$ cat src/rtl/seq_mult_n.sv
// Sequential shift-and-add multiplier: N-bit x N-bit -> registered 2N-bit product.
// Latency: start sampled at edge t0, done pulses in the cycle after edge t0+2N+1; period 2N+3.
// Backpressure: none; start is only looked at in IDLE, so requests while busy are dropped.
//
// Ports:
//   clk, reset        clock and asynchronous active-high reset
//   start             request, sampled in IDLE
//   a, b              operands (N bits), captured in LOAD
//   busy              high from LOAD through FIN
//   done              one-cycle pulse in FIN
//   p                 2N-bit product, updated on entry to FIN and held until the next FIN
//
// Build option: define MULT_SIGNED_EN for two's-complement operands and product.
module seq_mult_n #(
    parameter int N = 8
) (
    input  logic           clk,
    input  logic           reset,
    input  logic           start,
    input  logic [N-1:0]   a,
    input  logic [N-1:0]   b,
    output logic           busy,
    output logic           done,
    output logic [2*N-1:0] p
);

    localparam int CW = (N > 1) ? $clog2(N) : 1;
    localparam logic [CW-1:0] CNT_LAST = CW'(N - 1);
    localparam logic [CW-1:0] CNT_ONE  = CW'(1);

    typedef enum logic [2:0] {
        IDLE  = 3'd0,
        LOAD  = 3'd1,
        ADD   = 3'd2,
        SHIFT = 3'd3,
        FIN   = 3'd4
    } state_t;

    state_t           state_q, state_d;
    logic [N-1:0]     a_q, a_d;
    logic [N-1:0]     sumh_q, sumh_d;
    logic [N-1:0]     suml_q, suml_d;
    logic             c_q, c_d;
    logic [CW-1:0]    cnt_q, cnt_d;
    logic [2*N-1:0]   p_q, p_d;

    // Operand magnitudes fed to LOAD and the value captured into p.
    logic [N-1:0]     a_mag;
    logic [N-1:0]     b_mag;
    logic [2*N-1:0]   prod_shift;
    logic [2*N-1:0]   p_fin;

    // {C, SUMH, SUML} >> 1 with C refilled by zero; the dropped top bit is always 0.
    assign prod_shift = {c_q, sumh_q, suml_q[N-1:1]};

`ifdef MULT_SIGNED_EN
    logic sgn_q, sgn_d;

    // -2^(N-1) negates to itself, which read as unsigned is exactly its magnitude.
    assign a_mag = a[N-1] ? -a : a;
    assign b_mag = b[N-1] ? -b : b;
    assign p_fin = sgn_q ? -prod_shift : prod_shift;
`else
    assign a_mag = a;
    assign b_mag = b;
    assign p_fin = prod_shift;
`endif

    always_comb begin
        state_d = state_q;
        a_d     = a_q;
        sumh_d  = sumh_q;
        suml_d  = suml_q;
        c_d     = c_q;
        cnt_d   = cnt_q;
        p_d     = p_q;
        busy    = 1'b0;
        done    = 1'b0;
`ifdef MULT_SIGNED_EN
        sgn_d   = sgn_q;
`endif
        case (state_q)
            IDLE: begin
                if (start) state_d = LOAD;
            end
            LOAD: begin
                busy    = 1'b1;
                a_d     = a_mag;
                suml_d  = b_mag;
                sumh_d  = '0;
                c_d     = 1'b0;
                cnt_d   = '0;
`ifdef MULT_SIGNED_EN
                sgn_d   = a[N-1] ^ b[N-1];
`endif
                state_d = ADD;
            end
            ADD: begin
                busy = 1'b1;
                if (suml_q[0]) begin
                    {c_d, sumh_d} = {1'b0, sumh_q} + {1'b0, a_q};
                end else begin
                    c_d = 1'b0;
                end
                state_d = SHIFT;
            end
            SHIFT: begin
                busy                    = 1'b1;
                {c_d, sumh_d, suml_d}   = {1'b0, prod_shift};
                cnt_d                   = cnt_q + CNT_ONE;
                if (cnt_q == CNT_LAST) begin
                    // Capture uses the post-shift value so p is final on entry to FIN.
                    p_d     = p_fin;
                    state_d = FIN;
                end else begin
                    state_d = ADD;
                end
            end
            FIN: begin
                busy    = 1'b1;
                done    = 1'b1;
                state_d = IDLE;
            end
            default: state_d = IDLE;
        endcase
    end

    always_ff @(posedge clk or posedge reset) begin
        if (reset) begin
            state_q <= IDLE;
            a_q     <= '0;
            sumh_q  <= '0;
            suml_q  <= '0;
            c_q     <= 1'b0;
            cnt_q   <= '0;
            p_q     <= '0;
`ifdef MULT_SIGNED_EN
            sgn_q   <= 1'b0;
`endif
        end else begin
            state_q <= state_d;
            a_q     <= a_d;
            sumh_q  <= sumh_d;
            suml_q  <= suml_d;
            c_q     <= c_d;
            cnt_q   <= cnt_d;
            p_q     <= p_d;
`ifdef MULT_SIGNED_EN
            sgn_q   <= sgn_d;
`endif
        end
    end

    assign p = p_q;

endmodule

$ cat config.mk
export PLATFORM = asap7
export DESIGN_NAME = seq_mult_n
export DESIGN_NICKNAME = d
export VERILOG_FILES = /design/src/rtl/seq_mult_n.sv
export SDC_FILE = /design/constraint.sdc
export NUM_CORES = 1
export LEC_CHECK = 0
export ABC_AREA = 1
export BUFFER_PORTS_ARGS = -buffer_cell BUFx2_ASAP7_75t_R
export CELL_PAD_IN_SITES_DETAIL_PLACEMENT = 1
export CELL_PAD_IN_SITES_GLOBAL_PLACEMENT = 2
export CORE_AREA = 1.2 1.2 12.6 15.6
export CORNER = BC
export CTS_CLUSTER_SIZE = 30
export DETAILED_ROUTE_END_ITERATION = 10
export DIE_AREA = 0 0 13.8 16.8
export HOLD_SLACK_MARGIN = 12.0
export PLACE_DENSITY = 0.58
export SLEW_MARGIN = 30
export SYNTH_ARGS = -nofsm -noshare
export SYNTH_HDL_FRONTEND = slang
export SYNTH_SLANG_ARGS = --single-unit
$ cat constraint.sdc
# times in ps, capacitances in fF
create_clock -name clk -period 510 [get_ports clk]
set_input_delay 76.5 -clock clk [delete_from_list [all_inputs] [get_ports clk]]
set_output_delay 76.5 -clock clk [all_outputs]
set_load 5 [all_outputs]
==> metrics.txt, run 1 <==
Critical Path Start Type=flip-flop; drt first pass iters=4; upper clock frequency limit=3.959 GHz; DR WL/cell=1.815 um; Area contributors post-synth=DFFASRHQNx1 (45%), INVx1 (5.0%), NAND2x1 (4.9%); min Tclk post-route=252.6 ps; DRC violations left=0; Flop pwr share=a little under a third; FILL cells=between 900 and 1000; row count=52; area of the core=159.2 sq um; CP Max Fanout=3; Setup TNS=0 ps; # hold bufs at CTS=0; GRT Residual Overflow=0; RSZ-0062 raised after global routing=false; slowest CP cell=DFFASRHQNx1; Pint=around 0.47 mW; sw frac=47.63%; status=completed; hold wc startpoint=a[6]; total setup buffers inserted after CTS=0; crit path DAT=approximately 180 ps; M2 Wirelength=around 340 um; fin crit share=about half; crit-path cells=NAND2x1 -> NOR2x1 -> OR2x2 -> BUFx2; crit path from=state_q[1]; net switching power=around 0.43 mW; Root Driver=BUFx4; Die Y-Extent=between 15 and 20 um; CP Capture Type=output pin; Clk pwr share=8.3%; gr usage total=4.601%; sequential area share after synthesis=45.11%; largest net degree at the start of global routing=34; Cell Area, Synth=39.50 sq um; Hold Fails Final Rpt=0; CTS Sinks=47; M3 routed WL=446 um; post-route cell area=46.79 sq um; M4 wire length=just over 30 um; r2r setup slk=~280 ps; Final Wtd Congestion=0.5357; area leader, netlist=DFFASRHQNx1; # resized after CTS=0; Crit path required time=around 430 ps; H-tree Lvls=2; VDD IR max=between 3 and 4 mV; average cell area after synthesis=approximately 0.14 sq um; Die W=between 10 and 15 um; synthesized flop and latch total=47; synth-to-layout area growth=18.46%; Die Area=between 200 and 250 sq um; Detail Placement HPWL=646.4 um; first-pass GRT wire length=1.352 mm; post-synth cell types=34; maxcap violations=0; Slew HR=just under 70%; Crit Path Class=flip-flop to output pin; Yosys warning total=1; most common cell in the netlist=DFFASRHQNx1; Synth top area share=45.11%; R2R Path Start=state_q[2]; # diodes=0; Synth Flop Type=DFFASRHQNx1; vias in the first global route=~2600; IO Count=37; clk buf depth=2; port bufs=36; antenna-violating nets left=0; Gate Count Post-Synth=281; DP Area=46.12 sq um; # nets final=381; CTS tree=done; Leak=21.39 nW; setup violators final=0; Slew Limit Fails=0; Hold Crit Class=input pin to flip-flop; register area=17.82 sq um; initial DRC count=63; peak per-stage delay on the critical path=58 ps; multi-input logic area=18.02 sq um; hold_ws=42.61 ps; Logic pwr share=between 60% and 70%; Final Skew=2.673 ps; Vias=2544; final WL=844 um; ys async rst share=between 90% and 100%; Num CTS Buffers=5; commonest cells in the netlist=DFFASRHQNx1 (47), INVx1 (45), NAND2x1 (22), NOR2x1 (21), AO21x1 (20); worst skew pair latency=44 ps; DR vias/cell=5.471; Reg clk slew, reported paths=between 20 and 25 ps; pwr dens=19190 nW/um^2; worst slew pin tran=99.18 ps; Initial Utilization=between 20 and 25%; layout cell share with drive strength beyond 1=29.36%
final timing paths:
kind	to	cells past startpoint
worst max-delay path	busy	4
worst min-delay path	a_q[6]	2
worst max register to register	p[4]	5
worst min register to register	p[1]	2
max in group asynchronous	sumh_q[1]	3
min in group asynchronous	p[14]	2
final cells by class:
| type | instances | share of cell area [%] |
|---|---|---|
| multi-input cells | 171 | 38.52 |
| flip-flops and latches | 47 | 38.08 |
| well taps | 104 | 6.482 |
| repair buffers | 37 | 5.796 |
| inverters | 52 | 5.298 |
| tie cells | 47 | 4.394 |
| clock buffers | 5 | 1.091 |
| clock inverters | 2 | 0.3428 |
metrics by stage:
| step | setup WS, ps | total power, mW | instances | util, % |
|---|---|---|---|---|
| floorplan | 311.6 | 0.7782 | 327 | - |
| global placement | 295.6 | 0.8331 | 458 | 28.97 |
| detailed placement | 293.2 | 0.8352 | 458 | 28.97 |
| CTS | 255.1 | 0.9096 | 465 | 29.39 |
| global route | 250.4 | 0.9390 | 465 | 29.39 |
| finish | 257.4 | 0.8977 | 465 | 29.39 |
power groups by stage:
stage / Clock, mW / Combinational [mW] / Sequential, mW
after floorplan: 0 / 0.508 / 0.270
after global placement: 0 / 0.549 / 0.285
after detailed placement: 0 / 0.550 / 0.286
after CTS: 0.0762 / 0.552 / 0.281
after global routing: 0.0799 / 0.573 / 0.286
final: 0.0741 / 0.544 / 0.279
cells by family (layout without fill, tap and decap cells):
group                    Yosys count  count (layout)  share of synthesized area (%)
XOR/XNOR                           7               7                          2.916
flip-flops                        47              47                          45.11
other                              1              47                         0.1107
buffers and inverters             62              96                          9.155
adder cells (fa/ha/maj)            1               1                         0.5168
AND/OR/NAND/NOR                   84              84                          20.12
AO/OA/AOI/OAI                     79              79                          22.07
cell usage in the layout, fill, tap and decap left out, types with 13 or more instances in the layout:
| master | synthesis | layout |
|---|---|---|
| NAND2x1 | 22 | 22 |
| NOR2x1 | 21 | 21 |
| BUFx2 | 6 | 36 |
| AO21x1 | 20 | 20 |
| INVx1 | 45 | 45 |
| DFFASRHQNx1 | 47 | 47 |
| AND3x1 | 14 | 14 |
| TIEHIx1 | 1 | 47 |
| AND2x2 | 16 | 16 |
| OA21x2 | 13 | 13 |
sequential cells by signal, summed over array words and instances (netlist names):
| signal | flops |
|---|---|
| c_q | 1 |
| a_q | 8 |
| state_q | 3 |
| p | 16 |
| cnt_q | 3 |
| suml_q | 8 |
| sumh_q | 8 |
metal layers:
layer | global-route usage (%) | vias to the layer above | part of all wire, %
M5 | 1.305 | 0 | 3.0
M6 | 0 | 0 | 0
M1 | - | 1005 | -
M2 | 9.614 | 1431 | 40
M4 | 1.269 | 28 | 3.7
M7 | 0 | - | 0
M3 | 10.07 | 80 | 53
worst max-delay path: cells and delay by family (launching register included):
family,cells,cell delay (ps)
buffers and inverters,1,19
AND/OR/NAND/NOR,3,55
flip-flops,1,58
No activity file was read; power rests on OpenSTA's default activity.
==> run 2, diff against run 1 <==
Clock period 510 ps to 264 ps, I/O delays scaled along.
==> metrics.txt, run 2 (synthesis gave the netlist of run 1 again) <==
status=completed; initial DRC count=65; # nets final=399; Reg clk slew, reported paths=23 ps; Setup TNS=0 ps; gr usage total=between 4 and 5%; setup violators final=0; H-tree Lvls=2; RSZ-0062 raised after global routing=false; Crit Path Class=flip-flop to output pin; maxcap violations=0; pwr dens=36540 nW/um^2; # diodes=0; most common cell after layout, fill and taps aside=BUFx2; row count=52; DR vias/cell=5.452; CTS tree=done; upper clock frequency limit=between 4 and 5 GHz; largest net degree at the start of global routing=48; Final Skew=3.706 ps; CP Capture Type=output pin; GRT Residual Overflow=0; clk buf depth=2; area of the core=159.2 sq um; Critical Path Start Type=flip-flop; Clk pwr share=around 8.8%; Flop pwr share=30.6%; vias in the first global route=2686; DRC violations left=0; Root Driver=BUFx4; net switching power=0.8409 mW; hold path cells=3; antenna-violating nets left=0; fin crit share=81.67%; synth-to-layout area growth=22.11%; most frequent cells in the layout=BUFx2 (53), DFFASRHQNx1 (47), TIEHIx1 (47); Slew Limit Fails=0; CP Max Fanout=3; min Tclk post-route=215.6 ps; Crit path required time=roughly 220 ps; Final Wtd Congestion=~0.53; worst skew pair latency=46 ps; drt first pass iters=3; Slew HR=59.21%; CTS Sinks=between 40 and 50; Num CTS Buffers=5; layout cell share with drive strength beyond 1=32.89%; Leak=22.29 nW; Die Y-Extent=16.80 um; IO Count=37; Vias=2639; Initial Utilization=24.81%; Pint=slightly above 0.9 mW; Hold Fails Final Rpt=0; DR WL/cell=1.816 um; FF-to-FF path depth=5; total power=1.762 mW; port bufs=36; Die W=about 14 um; final WL=approximately 880 um; VDD IR max=4.604 mV; Die Area=231.8 sq um; FILL cells=899; Detail Placement HPWL=around 650 um; first-pass GRT wire length=1.418 mm; Hold Crit Class=input pin to flip-flop; Logic pwr share=60.5%; crit path DAT=176 ps; number of flip-flops in the largest register=16; worst slew pin tran=130.5 ps; sw frac=47.72%; # resized after CTS=0
[run 2: cell count changes in the layout (fill, tap and decap cells not counted), sizes merged]
cell,previous run,this run
BUF,42,60
INV,54,55
[run 2: worst max-delay path, stage by stage (launching register included)]
cell         delay (ps)
DFFASRHQNx1          58
NAND2x1              21
AND2x2               19
OR2x2                14
BUFx2                18
[run 2: path summary, 6_finish.rpt]
check	start	slack, ps	endpoint
setup / recovery	state_q[1]	48	busy
hold / removal	a[5]	17	a_q[5]
setup reg to reg	state_q[2]	71	p[6]
hold reg to reg	p[1]	48	p[1]
max in group asynchronous	reset	206	a_q[0]
min in group asynchronous	reset	20	p[14]
[run 2: cell type report]
cell class	count	area [sq um]	area share [%]
Multi-Input combinational cell	171	18.02	37.36
Sequential cell	47	17.82	36.94
Timing Repair Buffer	55	4.039	8.374
Tap cell	104	3.033	6.288
Inverter	52	2.479	5.139
Tie cell	47	2.056	4.262
Clock buffer	5	0.5103	1.058
Clock inverter	3	0.2770	0.5744
[run 2: metrics by stage]
step | cells | setup slack [ps] | util (%) | hold WS, ps | cell area (sq um)
finish | 484 | 48.40 | 30.29 | 16.81 | 48.23
global route | 484 | 41.35 | 30.29 | 13.94 | 48.23
CTS | 484 | 46.09 | 30.29 | 15.05 | 48.23
detailed placement | 459 | 73.95 | 29.02 | 48.00 | 46.20
global placement | 459 | 76.98 | 29.02 | 48.25 | 46.20
floorplan | 327 | 86.12 | - | 42.52 | 41.51
[run 2: power by group through the flow]
stage	Combinational (mW)	Clock [mW]	Sequential [mW]
6_report	1.07	0.156	0.539
5_1_grt	1.13	0.169	0.552
4_1_cts	1.08	0.162	0.543
3_5_place_dp	1.07	0	0.551
3_3_place_gp	1.07	0	0.550
2_1_floorplan	0.981	0	0.522
[run 2: repair_timing]
action	4_1_cts	5_1_grt
hold buffers	17	0
setup buffers	0	0
endpoints found under the hold margin	17	0
[run 2: layer usage]
layer	track usage, %	routed length, um
M2	10.14	355
M3	10.63	458
M4	1.557	37
M5	1.411	27
M6	0	0
M7	0	0
==> run 3, diff against run 2 <==
Clock period 264 ps to 210 ps, I/O delays scaled along.
==> metrics.txt, run 3 (synthesis gave the netlist of run 1 again) <==
setup violators final=0; Final Wtd Congestion=roughly 0.52; Vias=2787; port bufs=36; min Tclk post-route=204.0 ps; CP delay by family, top=simple AND/OR/NAND/NOR gates; peak per-stage delay on the critical path=~56 ps; Detail Placement HPWL=approximately 640 um; fin crit share=97.14%; Slew HR=65.34%; R2R Path Start=state_q[2]; sw frac=between 40% and 50%; clk buf depth=2; Final Non-Filler Cells=508; Final Skew=around 3.7 ps; Hold Fails Final Rpt=0; H-tree Lvls=2; FF-to-FF path depth=6; worst slew pin tran=approximately 110 ps; pwr dens=45430 nW/um^2; register area=17.82 sq um; DP Area=46.55 sq um; Critical Path Start Type=flip-flop; crit-path cells=NAND2x1 -> AND2x2 -> OR2x2 -> BUFx3; DR vias/cell=5.486; Final Util=31.55%; Clk pwr share=9.7%; maxcap violations=0; Die Y-Extent=16.80 um; Leak=23.83 nW; Worst Slack Setup Final=6.005 ps; post-route cell area=between 50 and 60 sq um; Setup TNS=0 ps; DR WL/cell=1.758 um; Slew Limit Fails=0; area of the core=159.2 sq um; status=completed; drt first pass iters=4; Root Driver=BUFx4; CTS tree=done; crit path from=state_q[1]; vias in the first global route=approximately 2900; Die W=13.80 um; IO Count=37; # nets final=approximately 420; GRT Residual Overflow=0; r2r setup slk=about 18 ps; largest net degree at the start of global routing=48; Num CTS Buffers=5; Buf+Inv Stages, Crit Path=1; row count=52; CP Capture Point=busy; placed insts=approximately 460; Flop pwr share=29.0%; layout cell share with drive strength beyond 1=between 30 and 40%; FILL cells=926; synth-to-layout area growth=27.17%; gr usage total=under 10%; Pint=1.218 mW; CTS Sinks=47; multi-input logic area=around 18 sq um; CP Capture Type=output pin; VDD IR max=6.564 mV; CP Max Fanout=3; net switching power=1.063 mW; # diodes=0; upper clock frequency limit=4.902 GHz; Initial Utilization=24.81%; antenna-violating nets left=0; Logic pwr share=61.3%; RSZ-0062 raised after global routing=false; Crit path required time=179 ps; initial DRC count=48; total power=2.282 mW; Hold Crit Class=input pin to async pin; number of flip-flops in the largest register=16; DP Worst Slack=between 15 and 20 ps; reg2reg end=sumh_q[3]; Die Area=roughly 230 sq um; Crit Path Class=flip-flop to output pin; most common cell after layout, fill and taps aside=BUFx2; DRC violations left=0; first-pass GRT wire length=around 1.4 mm; CP Depth=4; crit path DAT=172 ps; slowest CP cell=DFFASRHQNx1; Reg clk slew, reported paths=between 20 and 25 ps; hold_ws=17.47 ps; worst skew pair latency=46 ps; final WL=893 um; most frequent cells in the layout=BUFx2 (69), DFFASRHQNx1 (47), TIEHIx1 (47)
==> run 3: cell types whose count changed in the layout (fill, tap and decap cells not counted), sizes merged <==
cell	change
BUF	+25
INV	-1
==> run 3: worst min-delay path by stage <==
stage / from / end / slack [ps] / cells after the start
after floorplan: a[2] / a_q[2] / 34 / 1
after global placement: a[1] / a_q[1] / 47 / 2
after detailed placement: a[2] / a_q[2] / 47 / 2
after CTS: a[1] / a_q[1] / 18 / 4
after global routing: a[1] / a_q[1] / 18 / 4
final: reset / p[14] / 17 / 3
==> run 3: worst reg2reg max path, stage delays in order, from the launching register on <==
cell and delay [ps]:
DFFASRHQNx1 63, AND2x4 27, NAND2x2 13, OA21x2 33, INVx3 17, OA21x2 18, AOI22x1 10
==> run 3: final cells by class <==
cell class | count | area share (%)
multi-input combinational | 171 | 35.88
sequential | 47 | 35.47
timing repair buffer | 79 | 11.76
tap | 104 | 6.038
inverter | 52 | 4.935
tie | 47 | 4.093
clock buffer | 6 | 1.480
clock inverter | 2 | 0.3483
==> run 3: metal layers <==
layer / wire (um) / part of all wire, % / GRT usage [%] / vias up
M2: 348 / 39 / 9.907 / 1578
M6: 0 / 0 / 0 / 0
M4: 43 / 4.8 / 1.692 / 28
M5: 29 / 3.2 / 1.429 / 0
M7: 0 / 0 / 0 / -
M3: 473 / 53 / 11.00 / 90
M1: - / - / - / 1091
==> run 3: repair_timing <==
action / in CTS / in global routing
hold buffers: 34 / 0
pin swaps: 0 / 1
setup buffers: 1 / 2
setup endpoints to repair: 1 / 1
gates resized for setup: 0 / 1
hold endpoints to repair: 17 / 0
==> run 3: power by group through the flow <==
stage               Clock (mW)  Sequential (mW)  Combinational (mW)
floorplan                    0            0.657                1.23
global placement             0            0.679                1.37
detailed placement           0            0.681                1.38
CTS                      0.229            0.667                1.41
global route             0.239            0.675                1.48
finish                   0.221            0.663                1.40
